[config.mk]
export PLATFORM = ihp-sg13g2
export DESIGN_NAME = mmio_timer_flat
export DESIGN_NICKNAME = d
export VERILOG_FILES = /design/src/rtl/mmio_timer_pkg.sv /design/src/rtl/mmio_timer_if.sv /design/src/rtl/mmio_timer_prescaler.sv /design/src/rtl/mmio_timer.sv /design/src/flat_wrapper.sv
export SDC_FILE = /design/constraint.sdc
export NUM_CORES = 1
export LEC_CHECK = 0
export ABC_CLOCK_PERIOD_IN_PS = 3100
export BUFFER_PORTS_ARGS = -buffer_cell sg13g2_buf_2
export CAP_MARGIN = 20
export CELL_PAD_IN_SITES_DETAIL_PLACEMENT = 0
export CELL_PAD_IN_SITES_GLOBAL_PLACEMENT = 2
export CORE_UTILIZATION = 33
export DETAILED_ROUTE_END_ITERATION = 8
export PLACE_DENSITY = 0.9
export SLEW_MARGIN = 25
export SYNTH_ARGS = -nofsm -noshare
export SYNTH_HDL_FRONTEND = slang
export SYNTH_SLANG_ARGS = --single-unit
[constraint.sdc]
create_clock -name clock -period 3.1 [get_ports clock]
set_input_delay 0.31 -clock clock [delete_from_list [all_inputs] [get_ports clock]]
set_output_delay 0.31 -clock clock [all_outputs]
set_load 0.05 [all_outputs]
[src/rtl/mmio_timer_pkg.sv]
// Shared constants for the MMIO timer: register selects, CTRL field positions, default base.
package mmio_timer_pkg;
    localparam logic [63:0] TIMER_BASE = 64'h0000_0000_2000_0000;

    localparam logic [1:0] TIMER_MTIME_OFF  = 2'd0;
    localparam logic [1:0] TIMER_CMP_OFF    = 2'd1;
    localparam logic [1:0] TIMER_CTRL_OFF   = 2'd2;
    localparam logic [1:0] TIMER_STATUS_OFF = 2'd3;

    localparam int TIMER_EN        = 0;
    localparam int TIMER_IE        = 1;
    localparam int TIMER_PERIODIC  = 2;
    localparam int TIMER_PRESC_LSB = 8;
    localparam int TIMER_PRESC_MSB = 15;

    // Only these CTRL bits are implemented; everything else reads back as zero.
    localparam logic [63:0] TIMER_CTRL_MASK = 64'h0000_0000_0000_FF07;

    function automatic logic timer_hit(input logic [63:0] addr, input logic [63:0] base);
        return addr[63:5] == base[63:5];
    endfunction
endpackage

[src/rtl/mmio_timer_if.sv]
// Data-side MMIO access bundle: EX-stage address/data/type in, same-cycle response out.
interface mmio_timer_if;
    logic [63:0] addr;
    logic [63:0] wdata;
    logic [2:0]  mem_load_type;
    logic [2:0]  mem_store_type;
    logic        d_valid;
    logic        d_ready;
    logic [63:0] d_rdata;

    modport master (
        output addr, wdata, mem_load_type, mem_store_type,
        input  d_valid, d_ready, d_rdata
    );
    modport slave (
        input  addr, wdata, mem_load_type, mem_store_type,
        output d_valid, d_ready, d_rdata
    );
endinterface

[src/rtl/mmio_timer_prescaler.sv]
// Divide-by-(PRESC+1) tick generator; held at zero while disabled or being cleared.
module timer_prescaler (
    input  logic       clock,
    input  logic       reset,
    input  logic       en_i,
    input  logic       clr_i,
    input  logic [7:0] presc_i,
    output logic       tick_o
);
    logic [7:0] pcnt_q, pcnt_d;

    assign tick_o = en_i && (pcnt_q == presc_i);

    always_comb begin
        pcnt_d = pcnt_q + 8'd1;
        if (clr_i || !en_i || tick_o) pcnt_d = '0;
    end

    always_ff @(posedge clock or posedge reset) begin
        if (reset) pcnt_q <= '0;
        else       pcnt_q <= pcnt_d;
    end
endmodule

[src/rtl/mmio_timer.sv]
// 64-bit memory-mapped timer (MTIME, MTIMECMP, CTRL, STATUS) with a registered level interrupt.
module mmio_timer
    import mmio_timer_pkg::*;
#(
    parameter logic [63:0] BASE_ADDR = TIMER_BASE
) (
    input  logic        clock,
    input  logic        reset,
    mmio_timer_if.slave bus,
    output logic        irq
);
    logic        hit, is_ld, is_st, wr, ctrl_wr, tick, match;
    logic [1:0]  sel;
    logic [63:0] mtime_q, mtime_d, cmp_q, cmp_d, ctrl_q, ctrl_d, rdata;
    logic        pend_q, pend_d, irq_q;
    logic        unused_lsb;

    assign hit        = timer_hit(bus.addr, BASE_ADDR);
    assign is_ld      = |bus.mem_load_type;
    assign is_st      = |bus.mem_store_type;
    assign sel        = bus.addr[4:3];
    assign unused_lsb = ^bus.addr[2:0];
    // A store wins over a simultaneous load, so the write strobe ignores the load type.
    assign wr         = hit & is_st;
    assign ctrl_wr    = wr && (sel == TIMER_CTRL_OFF);
    assign match      = mtime_q >= cmp_q;

    timer_prescaler u_presc (
        .clock   (clock),
        .reset   (reset),
        .en_i    (ctrl_q[TIMER_EN]),
        .clr_i   (ctrl_wr),
        .presc_i (ctrl_q[TIMER_PRESC_MSB:TIMER_PRESC_LSB]),
        .tick_o  (tick)
    );

    always_comb begin
        rdata = '0;
        if (hit) begin
            case (sel)
                TIMER_MTIME_OFF: rdata = mtime_q;
                TIMER_CMP_OFF:   rdata = cmp_q;
                TIMER_CTRL_OFF:  rdata = ctrl_q;
                default:         rdata = {63'b0, pend_q};
            endcase
        end
    end

    assign bus.d_valid = hit;
    assign bus.d_ready = hit & (is_ld | is_st);
    assign bus.d_rdata = rdata;
    assign irq         = irq_q;

    always_comb begin
        mtime_d = mtime_q;
        cmp_d   = cmp_q;
        ctrl_d  = ctrl_q;
        pend_d  = pend_q;
        if (tick) mtime_d = (ctrl_q[TIMER_PERIODIC] && match) ? '0 : mtime_q + 64'd1;
        // Software writes override the tick; a live match overrides a W1C.
        if (wr) begin
            case (sel)
                TIMER_MTIME_OFF: mtime_d = bus.wdata;
                TIMER_CMP_OFF:   cmp_d   = bus.wdata;
                TIMER_CTRL_OFF:  ctrl_d  = bus.wdata & TIMER_CTRL_MASK;
                default:         if (bus.wdata[0]) pend_d = 1'b0;
            endcase
        end
        if (match) pend_d = 1'b1;
    end

    always_ff @(posedge clock or posedge reset) begin
        if (reset) begin
            mtime_q <= '0;
            cmp_q   <= '1;
            ctrl_q  <= '0;
            pend_q  <= 1'b0;
            irq_q   <= 1'b0;
        end else begin
            mtime_q <= mtime_d;
            cmp_q   <= cmp_d;
            ctrl_q  <= ctrl_d;
            pend_q  <= pend_d;
            irq_q   <= pend_q & ctrl_q[TIMER_IE];
        end
    end
endmodule

[src/flat_wrapper.sv]
// flat-port wrapper written by rule: the top's interface ports become plain ports
module mmio_timer_flat import mmio_timer_pkg::*;
#(
    parameter logic [63:0] BASE_ADDR = TIMER_BASE
)
  (clock, reset, irq, bus_addr, bus_wdata, bus_mem_load_type, bus_mem_store_type, bus_d_valid, bus_d_ready, bus_d_rdata);
  mmio_timer_if bus_i ();
  input  logic clock;
  input  logic reset;
  output logic irq;
  input wire logic [$bits(bus_i.addr)-1:0] bus_addr;
  input wire logic [$bits(bus_i.wdata)-1:0] bus_wdata;
  input wire logic [$bits(bus_i.mem_load_type)-1:0] bus_mem_load_type;
  input wire logic [$bits(bus_i.mem_store_type)-1:0] bus_mem_store_type;
  output wire logic [$bits(bus_i.d_valid)-1:0] bus_d_valid;
  output wire logic [$bits(bus_i.d_ready)-1:0] bus_d_ready;
  output wire logic [$bits(bus_i.d_rdata)-1:0] bus_d_rdata;
  assign bus_i.addr = bus_addr;
  assign bus_i.wdata = bus_wdata;
  assign bus_i.mem_load_type = bus_mem_load_type;
  assign bus_i.mem_store_type = bus_mem_store_type;
  assign bus_d_valid = bus_i.d_valid;
  assign bus_d_ready = bus_i.d_ready;
  assign bus_d_rdata = bus_i.d_rdata;
  mmio_timer #(.BASE_ADDR(BASE_ADDR)) u_core (.clock(clock), .reset(reset), .bus(bus_i), .irq(irq));
endmodule
# Word-level counts from Yosys, hierarchy flattened
# Cells that the tools add are included.
# Widths: inputs -> output; s select.
[classes] addsub=2 magnitude_cmp=1 n_eq_ne=5 muxes=11 bitwise_logic=4 reduce_logical=15
[ops] operator="$mux 64" count=5
[ops] operator="$pmux 64 s3" count=1
[ops] operator="$add 64x1->64 const B" count=1
[ops] operator="$ge 64x64->1" count=1
[ops] operator="$eq 59x25->1 const B" count=1
[ops] operator="$reduce_or 3->1" count=3
[ops] operator="$add 8x1->8 const B" count=1
[ops] operator="$eq 8x8->1" count=1
[ops] operator="$mux 8" count=1
[ops] operator="$mux 1" count=4
[ops] operator="$reduce_and 2->1" count=2
[ops] operator="$reduce_bool 2->1" count=2
[ops] operator="$and 1x1->1" count=3
[ops] operator="$logic_and 1x1->1" count=3
[ops] operator="$reduce_and 3->1" count=1
[ops] operator="$eq 2x1->1 const B" count=1
[ops] operator="$eq 2x2->1 const B" count=1
[ops] operator="$logic_not 2->1" count=1
[ops] operator="$logic_or 1x1->1" count=2
[ops] operator="$ne 2x1->1 const B" count=1
[ops] operator="$logic_not 1->1" count=1
[ops] operator="$or 1x1->1" count=1
[totals] register_bits=149 out_inout_bits=67 elab_cells=44

# Longest topological paths before layout
# Gate-level depths: netlist (run 1).
[logic_depth] depth_word=6 mapped_depth=14 mapped_depth_nobuf=8

# By module
# From an unflattened synthesis (run 1), not the netlist that was laid out.
[unflattened] cells_unflattened=1585 area_unflattened_um2=21175.4
[by_module_without_submodules] module="mmio_timer" instances=1 cells_per_inst=1540 area_each_um2=20380.7 seq_area_each_um2=6907.4
[by_module_without_submodules] module="timer_prescaler" instances=1 cells_per_inst=45 area_each_um2=794.7 seq_area_each_um2=391.9

# Worst setup path before layout (run 1)
# OpenSTA, ideal clock, no wires.
[synth_timing] kind="input -> output" start="input bus_addr[48]" end="output bus_d_rdata[58]" arrival_ns=1.485 required_ns=2.790 path_slack_ns=1.305 cell_stages=7 n_path_buf=2 path_cell_list="nor4_1 -> nand4_1 -> nor3_1 -> nand3_1 -> buf_1 -> buf_1 -> a21oi_1"
[synth_via] elab_chain_len=2
[synth_rtl] item="start: declaration" line_no="flat_wrapper.sv:11" rtl="input wire logic [$bits(bus_i.addr)-1:0] bus_addr;"
[synth_rtl] item="$eq 59x25->1" line_no="mmio_timer_pkg.sv:20" rtl="return addr[63:5] == base[63:5];"
[synth_rtl] item="$mux 64" line_no="mmio_timer.sv:39" rtl="if (hit) begin"
[synth_rtl] item="end: declaration" line_no="flat_wrapper.sv:17" rtl="output wire logic [$bits(bus_i.d_rdata)-1:0] bus_d_rdata;"
# No other way between the ends.

# Worst setup path after layout (run 1)
[layout_timing] start="register u_core.mtime_q[22]" end="register u_core.mtime_q[11]"
[layout_via] elab_chain_len=6
[layout_rtl] item="start: declaration" line_no="mmio_timer.sv:14" rtl="logic [63:0] mtime_q, mtime_d, cmp_q, cmp_d, ctrl_q, ctrl_d, rdata;"
[layout_rtl] item="start signal: assignment" line_no="mmio_timer.sv:80" rtl="mtime_q <= mtime_d;"
[layout_rtl] item="$ge 64x64->1 *" line_no="mmio_timer.sv:26" rtl="assign match = mtime_q >= cmp_q;"
[layout_rtl] item="$logic_and 1x1->1 *" line_no="mmio_timer.sv:59" rtl="if (tick) mtime_d = (ctrl_q[TIMER_PERIODIC] && match) ? '0 : mtime_q + 64'd1;"
[layout_rtl] item="$mux 64 * (2 in a row)" line_no="mmio_timer.sv:59"
[layout_rtl] item="$mux 64" line_no="mmio_timer.sv:62" rtl="case (sel)"
[layout_rtl] item="$mux 64 *" line_no="mmio_timer.sv:61" rtl="if (wr) begin"
[layout_rtl] item="net u_core.mtime_d[11]" line_no="mmio_timer.sv:14"
# The timed path passes the listed nets; every way through them passes the cells marked *.
# A chain may end at the register's enable or synchronous reset.

==> metrics.cfg, run 1 <==
[clock_network]
ctsHoldBuffers=0
post_cts_resized=0
cts_buffers=49
ctsRootBufferMaster=buf_8
cts_max_path_buffers=3
cts_setup_buffers=0
cts_sinks=149
clk_pin_slew_ps=30
clkLatencyLatePin_ps=380
cts_tree=built
htree_levels=5

[synthesis]
yosysTopAreaCellShare=0.379
postSynthAreaPerCell_sq_um=14.5
synth_commonest_cells=o21ai_1, nand2_1, dfrbpq_1
ys_top_cells_by_area=dfrbpq_1, o21ai_1, xnor2_1
ys_seq_elements=149
synth_most_common_cell=o21ai_1
yosysTopAreaCell=dfrbpq_1
netlist_area_sq_um=19300
synth.net_count=1470
synth.distinct_cells=34
ys.flop_type=dfrbpq_1
synth_cells=1334
seq_area_frac_synth=0.379
yosysWarnings=1

[final_layout]
diodes=0
syn_to_final_growth_pct=14.5
nNetsFinal=1718
drive_gt1_frac=0.166

[power]
power_uw=4980
peakVddDrop_v=0.00643
p_per_area_nw_per_um2=226
p_comb_frac=0.032
pwr-share-seq=0.517
pwr-share-clk=0.451
internal_power_uw=4180
p_leak_uw=2.31
switchingPower_uw=799
switching_share=0.160

[placed_design]
portBuffers=199
place.gp.congestion=0.620
dpl.hpwl_mm=39.2

[setup_path]
crit_required_ps=3340
cpMaxStageDelayCell=nor4_1
worstSetupStartpointType=register
critPathArrivalTime_ps=2790
critPathMaxStageDelay_ps=370
worstSetupEndpointType=register
cp_top_family=simple AND/OR/NAND/NOR gates
crit_type=register to register
path_buf_inv=2
crit_fanout=8
cp_cell_sequence=xor2_1 > nand4_1 > nor4_1 > nand4_1 > a21oi_1 > nor2b_1 > a221oi_1 > buf_1 > buf_1 > o21ai_1

[sta]
fin_crit_ps=2550
setup_tns_ps=0
grt_setup_unrepaired=false
relSlewSlack=0.760
max_freq_mhz=392
fanout_violations=1
timing.final.crit_share=0.822
slew_violations=0
fin_skew_ps=10.5
tightest_slew_ps=601
finalHoldViolCount=0
setup_viol=0

[floorplan]
core_area_sq_um=57500
die_h_microns=277
dieWidth_microns=277
ioPinCount=203
rows=63
die-area_sq_um=76600
taps=0
start_util=0.335

[grt]
grt_overflow=0
grt_pass1_wl_mm=73.9
grt_antenna_before_repair=0
grt_start_max_net_pins=17
grt_pass1_vias=10300
grt_use_total=0.0832

[detailed_routing]
via_count=10200
via_per_inst=6.41
wl_per_cell_microns=30.9
drc=0
route.antenna.remaining_nets=0
firstDrtPassIters=5
drtIter0Drc=596
routed_wirelength_mm=49.1

[run_status]
violations=fanout limit
status=finished with violations

[run]
drv_cap=0

[hold_path]
hold_class=input pin to register

==> cell type report <==
cell class / instances / area [sq um]
fill: 3728 / 35400
inverter: 34 / 185
sequential: 149 / 7300
clock inverter: 11 / 59.9
clock buffer: 49 / 1500
timing repair buffer: 342 / 2850
multi-input combinational: 1006 / 10200
==> power by group through the flow <==
stage	sequential, uW	combinational (uW)	clock [uW]
2_1_floorplan	2610	53.0	0
3_3_place_gp	2600	158	0
3_5_place_dp	2600	159	0
4_1_cts	2580	159	2260
5_1_grt	2580	174	2360
6_report	2580	158	2250
==> state kept, by name (all words and copies together), names as in the netlist <==
name / cells
u_core.cmp_q: 64
u_core.mtime_q: 64
u_core.ctrl_q: 11
u_core.u_presc.pcnt_q: 8
u_core.irq: 1
u_core.pend_q: 1
==> kinds of logic after synthesis <==
group,after synthesis,share of synthesized area
simple gates,542,0.253
mux,22,0.0217
flops,149,0.379
buf+inv,179,0.0935
compound gates,324,0.164
xor+xnor,118,0.0888
==> through the flow <==
stage                     utilization  setup WS, ps  std cells  hold slack (ps)  area (sq um)
after global placement          0.357           577       1531              290         20500
after floorplan                     -          42.7       1334              265         19300
after detailed placement        0.357           489       1531              280         20500
after CTS                       0.384           472       1591             61.1         22100
final                           0.384           552       1591             87.6         22100
after global routing            0.384           276       1591             52.3         22100
==> per-layer routing <==
| metal | share of wire | track usage | wire [microns] | vias up |
|---|---|---|---|---|
| Metal1 | - | - | - | 5250 |
| Metal2 | 0.50 | 0.197 | 24800 | 4735 |
| Metal3 | 0.47 | 0.140 | 23200 | 207 |
| Metal4 | 0.024 | 0.00101 | 1190 | 2 |
| Metal5 | 0.00037 | 0 | 18 | - |
==> worst paths after layout <==
check | startpoint | end | slack, ps | cells after the start
setup / recovery | u_core.mtime_q[22] | u_core.mtime_q[11] | 550 | 10
hold / removal | bus_wdata[40] | u_core.cmp_q[40] | 90 | 2
setup reg to reg | u_core.mtime_q[22] | u_core.mtime_q[11] | 550 | 10
hold reg to reg | u_core.pend_q | u_core.irq | 290 | 1
max in group asynchronous | reset | u_core.cmp_q[25] | 1920 | 6
min in group asynchronous | reset | u_core.irq | 370 | 2
==> layout by cell type, fill, tap and decap left out, types with 24 or more instances in the layout <==
cell,count
nand4_1,32
nand2_1,153
o21ai_1,180
a21oi_1,49
dfrbpq_1,149
buf_8,33
nand3_1,30
nor2_1,98
xnor2_1,97
buf_2,205
a22oi_1,75
nor4_1,29
buf_1,137
nor3_1,34
inv_1,45
and2_1,24
nand2b_1,54
Power figures use the tool's default switching activity.
==> run 2, diff against run 1 <==
ABC_CLOCK_PERIOD_IN_PS = 2700   (was 3100)
CORE_UTILIZATION = 37   (was 33)
PLACE_DENSITY = 0.95   (was 0.9)
clock period = 2.7 ns   (was 3.1 ns; I/O delays follow)
==> metrics.cfg, run 2 (synthesized netlist as in run 1, its figures left out) <==
[run_status]
status=finished with violations
violations=fanout limit

[detailed_routing]
wl_metal4_mm=1.47  ; +24%
wl_metal2_mm=25.1  ; +1.2%
via_count=10400  ; +1.6%
drtIter0Drc=609  ; +2.2%
wl_metal3_mm=22.6  ; -2.5%
via_per_inst=6.47  ; +1.0%
drc=0  ; unchanged
firstDrtPassIters=5  ; unchanged
routed_wirelength_mm=49.1  ; about the same
route.antenna.remaining_nets=0  ; unchanged
wl_per_cell_microns=30.7  ; -0.58%
dr.max_layer_used=Metal4

[placed_design]
dp_slack_ps=389  ; -100 ps
place.gp.congestion=0.619  ; -0.16%
place_area_sq_um=20600  ; +0.42%
dp.cells=1540  ; +0.59%
dpl.hpwl_mm=39.4  ; +0.46%
portBuffers=199  ; unchanged

[final_layout]
fin_area_sq_um=22200  ; +0.39%
drive_gt1_frac=0.171  ; +0.00469
diodes=0  ; unchanged
final_cell_mix=buf_2, o21ai_1, nand2_1
final_common_cell=buf_2
nNetsFinal=1727  ; +0.52%
fin_cells=1600  ; +0.57%
syn_to_final_growth_pct=15.0
reg_top3=u_core.cmp_q (64), u_core.mtime_q (64), u_core.ctrl_q (11)

[clock_network]
post_cts_resized=0  ; unchanged
clk_pin_slew_ps=30  ; about the same
cts_tree=built
ctsHoldBuffers=0  ; unchanged
clkLatencyLatePin_ps=370  ; about the same
cts_setup_buffers=0  ; unchanged
cts_max_path_buffers=3  ; unchanged
htree_levels=5  ; unchanged
ctsRootBufferMaster=buf_8
cts_sinks=149  ; unchanged
cts_buffers=49  ; unchanged

[grt]
grt_antenna_before_repair=0  ; unchanged
grt_overflow=0  ; unchanged
grt_use_total=0.0923  ; +0.00912
grt_pass1_wl_mm=74.1  ; +0.34%
grt_pass1_vias=10300  ; +0.48%
grt_start_max_net_pins=17  ; unchanged

[sta]
tightest_slew_ps=380  ; -221 ps
slew_violations=0  ; unchanged
relSlewSlack=0.848  ; +0.0881
fanout_violations=1  ; unchanged
grt_setup_unrepaired=false
finalHoldViolCount=0  ; unchanged
max_freq_mhz=434  ; +11%
fin_skew_ps=7.60  ; -2.94 ps
fin_crit_ps=2300  ; -245 ps
setup_viol=0  ; unchanged
fin_ws_ps=396  ; -155 ps
setup_tns_ps=0  ; unchanged
timing.final.crit_share=0.853  ; +0.0312

[setup_path]
crit_fanout=8  ; unchanged
worstSetupEndpointType=register
crit_required_ps=2950  ; -390 ps
r2r_start=u_core.mtime_q[23]
worstSetupStartpointType=register
crit_type=register to register
critPathArrivalTime_ps=2550  ; -240 ps
crit_start=u_core.mtime_q[23]

[floorplan]
ioPinCount=203  ; unchanged
core_area_sq_um=51700  ; -10%
start_util=0.373  ; +0.0375
dieWidth_microns=263  ; -4.9%
die-area_sq_um=69300  ; -9.5%
die_h_microns=263  ; -4.9%
rows=60  ; -4.8%
taps=0  ; unchanged

[power]
p_per_area_nw_per_um2=258  ; +14%
power_uw=5720  ; +15%
p_leak_uw=1.94  ; -16%
peakVddDrop_v=0.0238  ; +270%

[hold_path]
hold_class=input pin to register
worstHoldStart=bus_wdata[45]

[run]
drv_cap=0  ; unchanged

## run 2: cell count changes in the layout (fill, tap and decap cells not counted)
cell and delta:
buf_1 +1, buf_2 +7, inv_2 +1, buf_4 +1
inv_1 -1
## run 2: critical path, cell delays in order, from the launching register on
cell and delay, ps:
dfrbpq_1 260, xor2_1 160, nand4_1 170, nor4_1 320, nand4_1 280, a21oi_1 150, nor2b_1 60, a221oi_1 180
buf_2 190, buf_2 150, buf_1 160, o21ai_1 90
## run 2: final timing paths
check	end	slack [ps]	cells past startpoint
worst max-delay path	u_core.mtime_q[45]	400	11
worst min-delay path	u_core.cmp_q[45]	50	2
worst max register to register	u_core.mtime_q[45]	400	11
worst min register to register	u_core.irq	300	1
max in group asynchronous	u_core.cmp_q[7]	1720	5
min in group asynchronous	u_core.mtime_q[62]	210	2
## run 2: cell type report
cell class / count / area, sq um
Clock buffer: 49 / 1500
Clock inverter: 11 / 59.9
Fill cell: 3270 / 29500
Inverter: 34 / 187
Multi-Input combinational cell: 1006 / 10200
Sequential cell: 149 / 7300
Timing Repair Buffer: 351 / 2940
## run 2: metal layers
metal	GRT usage	vias to the layer above
Metal1	-	5272
Metal2	0.225	4819
Metal3	0.151	268
Metal4	0.000560	0
Metal5	0	-
## run 2: where the power goes
group          internal (uW)  switching [uW]  total, uW
Clock                   1770             807       2580
Combinational           74.7             110        185
Sequential              2960               0       2960
Total                   4800             917       5720
## run 2: stage by stage
| step | utilization | hold WS [ps] |
|---|---|---|
| 2_1_floorplan | - | 265 |
| 3_3_place_gp | 0.399 | 281 |
| 3_5_place_dp | 0.399 | 299 |
| 4_1_cts | 0.429 | 14.5 |
| 5_1_grt | 0.429 | 17.5 |
| 6_report | 0.429 | 52.1 |
==> run 3, diff against run 2 <==
--- a/config.mk
+++ b/config.mk
@@ -12,2 +12,3 @@
 export CELL_PAD_IN_SITES_GLOBAL_PLACEMENT = 2
+export CORE_MARGIN = 24
 export CORE_UTILIZATION = 37
--- a/constraint.sdc
+++ b/constraint.sdc
@@ -3,2 +3,2 @@
 set_output_delay 0.27 -clock clock [all_outputs]
-set_load 0.05 [all_outputs]
+set_load 0.1 [all_outputs]
==> metrics.cfg, run 3 (synthesized netlist as in run 1, its figures left out) <==
[clock_network]
clk_pin_slew_ps=30  ; about the same
cts_buffers=49  ; unchanged
ctsRootBufferMaster=buf_8
cts_tree=built
clkLatencyLatePin_ps=380  ; about the same
cts_max_path_buffers=3  ; unchanged
cts_sinks=149  ; unchanged
htree_levels=5  ; unchanged

[setup_path]
worstSetupStartpointType=register
crit_fanout=8  ; unchanged
worstSetupEndpointType=register
crit_type=register to register
critPathArrivalTime_ps=2570  ; +20 ps
crit_required_ps=2950  ; about the same

[sta]
finalHoldViolCount=0  ; unchanged
slew_violations=0  ; unchanged
tightest_slew_ps=346  ; -33.9 ps
setup_viol=0  ; unchanged
fanout_violations=1  ; unchanged
relSlewSlack=0.862  ; +0.0135
fin_skew_ps=11.5  ; +3.93 ps
grt_setup_unrepaired=false
setup_tns_ps=0  ; unchanged
max_freq_mhz=430  ; -0.97%
fin_crit_ps=2330  ; +22.6 ps
timing.final.crit_share=0.862  ; +0.00837

[detailed_routing]
wl_metal4_mm=1.55  ; +5.5%
routed_wirelength_mm=49.5  ; +0.67%
via_per_inst=6.38  ; -1.4%
drc=0  ; unchanged
wl_per_cell_microns=30.9  ; +0.48%
drtIter0Drc=615  ; +0.99%
via_count=10200  ; -1.3%
wl_metal2_mm=24.5  ; -2.2%
firstDrtPassIters=5  ; unchanged
wl_metal3_mm=23.4  ; +3.4%
route.antenna.remaining_nets=0  ; unchanged

[floorplan]
rows=59  ; -1.7%
ioPinCount=203  ; unchanged
die_h_microns=276  ; +4.9%
core_area_sq_um=50800  ; -1.7%
die-area_sq_um=76300  ; +10%
dieWidth_microns=276  ; +4.9%
start_util=0.379  ; +0.00632
taps=0  ; unchanged

[final_layout]
nNetsFinal=1730  ; +0.17%
syn_to_final_growth_pct=15.2
n_fill_cell=3148  ; -3.7%
diodes=0  ; unchanged
drive_gt1_frac=0.167  ; -0.00344
reg_top3=u_core.cmp_q (64), u_core.mtime_q (64), u_core.ctrl_q (11)
fin_area_sq_um=22200  ; +0.20%
final_common_cell=buf_2
final_cell_mix=buf_2, o21ai_1, nand2_1
final_util=0.437  ; +0.00816

[power]
peakVddDrop_v=0.0328  ; +38%
p_leak_uw=1.90  ; -2.3%
p_per_area_nw_per_um2=258  ; about the same
power_uw=5730  ; +0.18%

[placed_design]
dpl.hpwl_mm=39.8  ; +1.1%
portBuffers=199  ; unchanged
place.gp.congestion=0.608  ; -1.8%
place_area_sq_um=20600  ; about the same

[hold_path]
hold_class=input pin to register

[run_status]
violations=fanout limit
status=finished with violations

[grt]
grt_use_total=0.0841  ; -0.00826
grt_antenna_before_repair=0  ; unchanged
grt_pass1_wl_mm=74.2  ; +0.13%
grt_pass1_vias=10400  ; +1.4%
grt_overflow=0  ; unchanged
grt_start_max_net_pins=17  ; unchanged

[run]
drv_cap=0  ; unchanged

-- run 3: timing repair --
action	CTS	global route
gates resized for setup	0	1
setup endpoints to repair	0	3
hold buffers	0	3
setup buffers	0	0
endpoints found under the hold margin	0	3
-- run 3: report_power, final --
group	total, uW	internal (uW)	switching (uW)
sequential	2960	2960	0
clock	2590	1770	817
combinational	184	76.3	107
total	5730	4800	924
-- run 3: cell type report --
class                      count  area (sq um)  share of cell area
sequential                   149          7300               0.329
clock buffer                  49          1500              0.0677
timing repair buffer         354          2980               0.134
inverter                      34           187             0.00841
multi-input combinational   1006         10200               0.458
clock inverter                11          59.9             0.00269
-- run 3: layer usage --
layer	up-vias	global-route usage	share of wire
Metal3	247	0.143	0.47
Metal5	-	0	0.00063
Metal2	4706	0.198	0.50
Metal4	5	0.00101	0.031
Metal1	5270	-	-
-- run 3: final timing paths --
path	start	end	slack, ps	cells after the start
min in group asynchronous	reset	u_core.mtime_q[56]	170	2
worst min register to register	u_core.pend_q	u_core.irq	290	1
worst max-delay path	u_core.mtime_q[43]	u_core.mtime_q[19]	370	10
worst min-delay path	bus_wdata[44]	u_core.cmp_q[44]	40	2
max in group asynchronous	reset	u_core.mtime_q[22]	1680	6
worst max register to register	u_core.mtime_q[43]	u_core.mtime_q[19]	370	10
-- run 3: stage by stage --
stage,hold WS (ps),setup WS [ps],cells
floorplan,265,695,1334
global placement,285,343,1540
detailed placement,278,317,1540
CTS,1.70,254,1600
global route,2.73,54.5,1603
finish,45.0,374,1603
-- run 3: critical path, stage by stage, from the launching register on --
cell and delay, ps:
dfrbpq_1 290, xnor2_1 130, nor4_1 260, and4_1 290, nand4_1 190, a21oi_1 150
nor2b_1 60, a221oi_1 250, buf_1 250, buf_1 220, o21ai_1 100
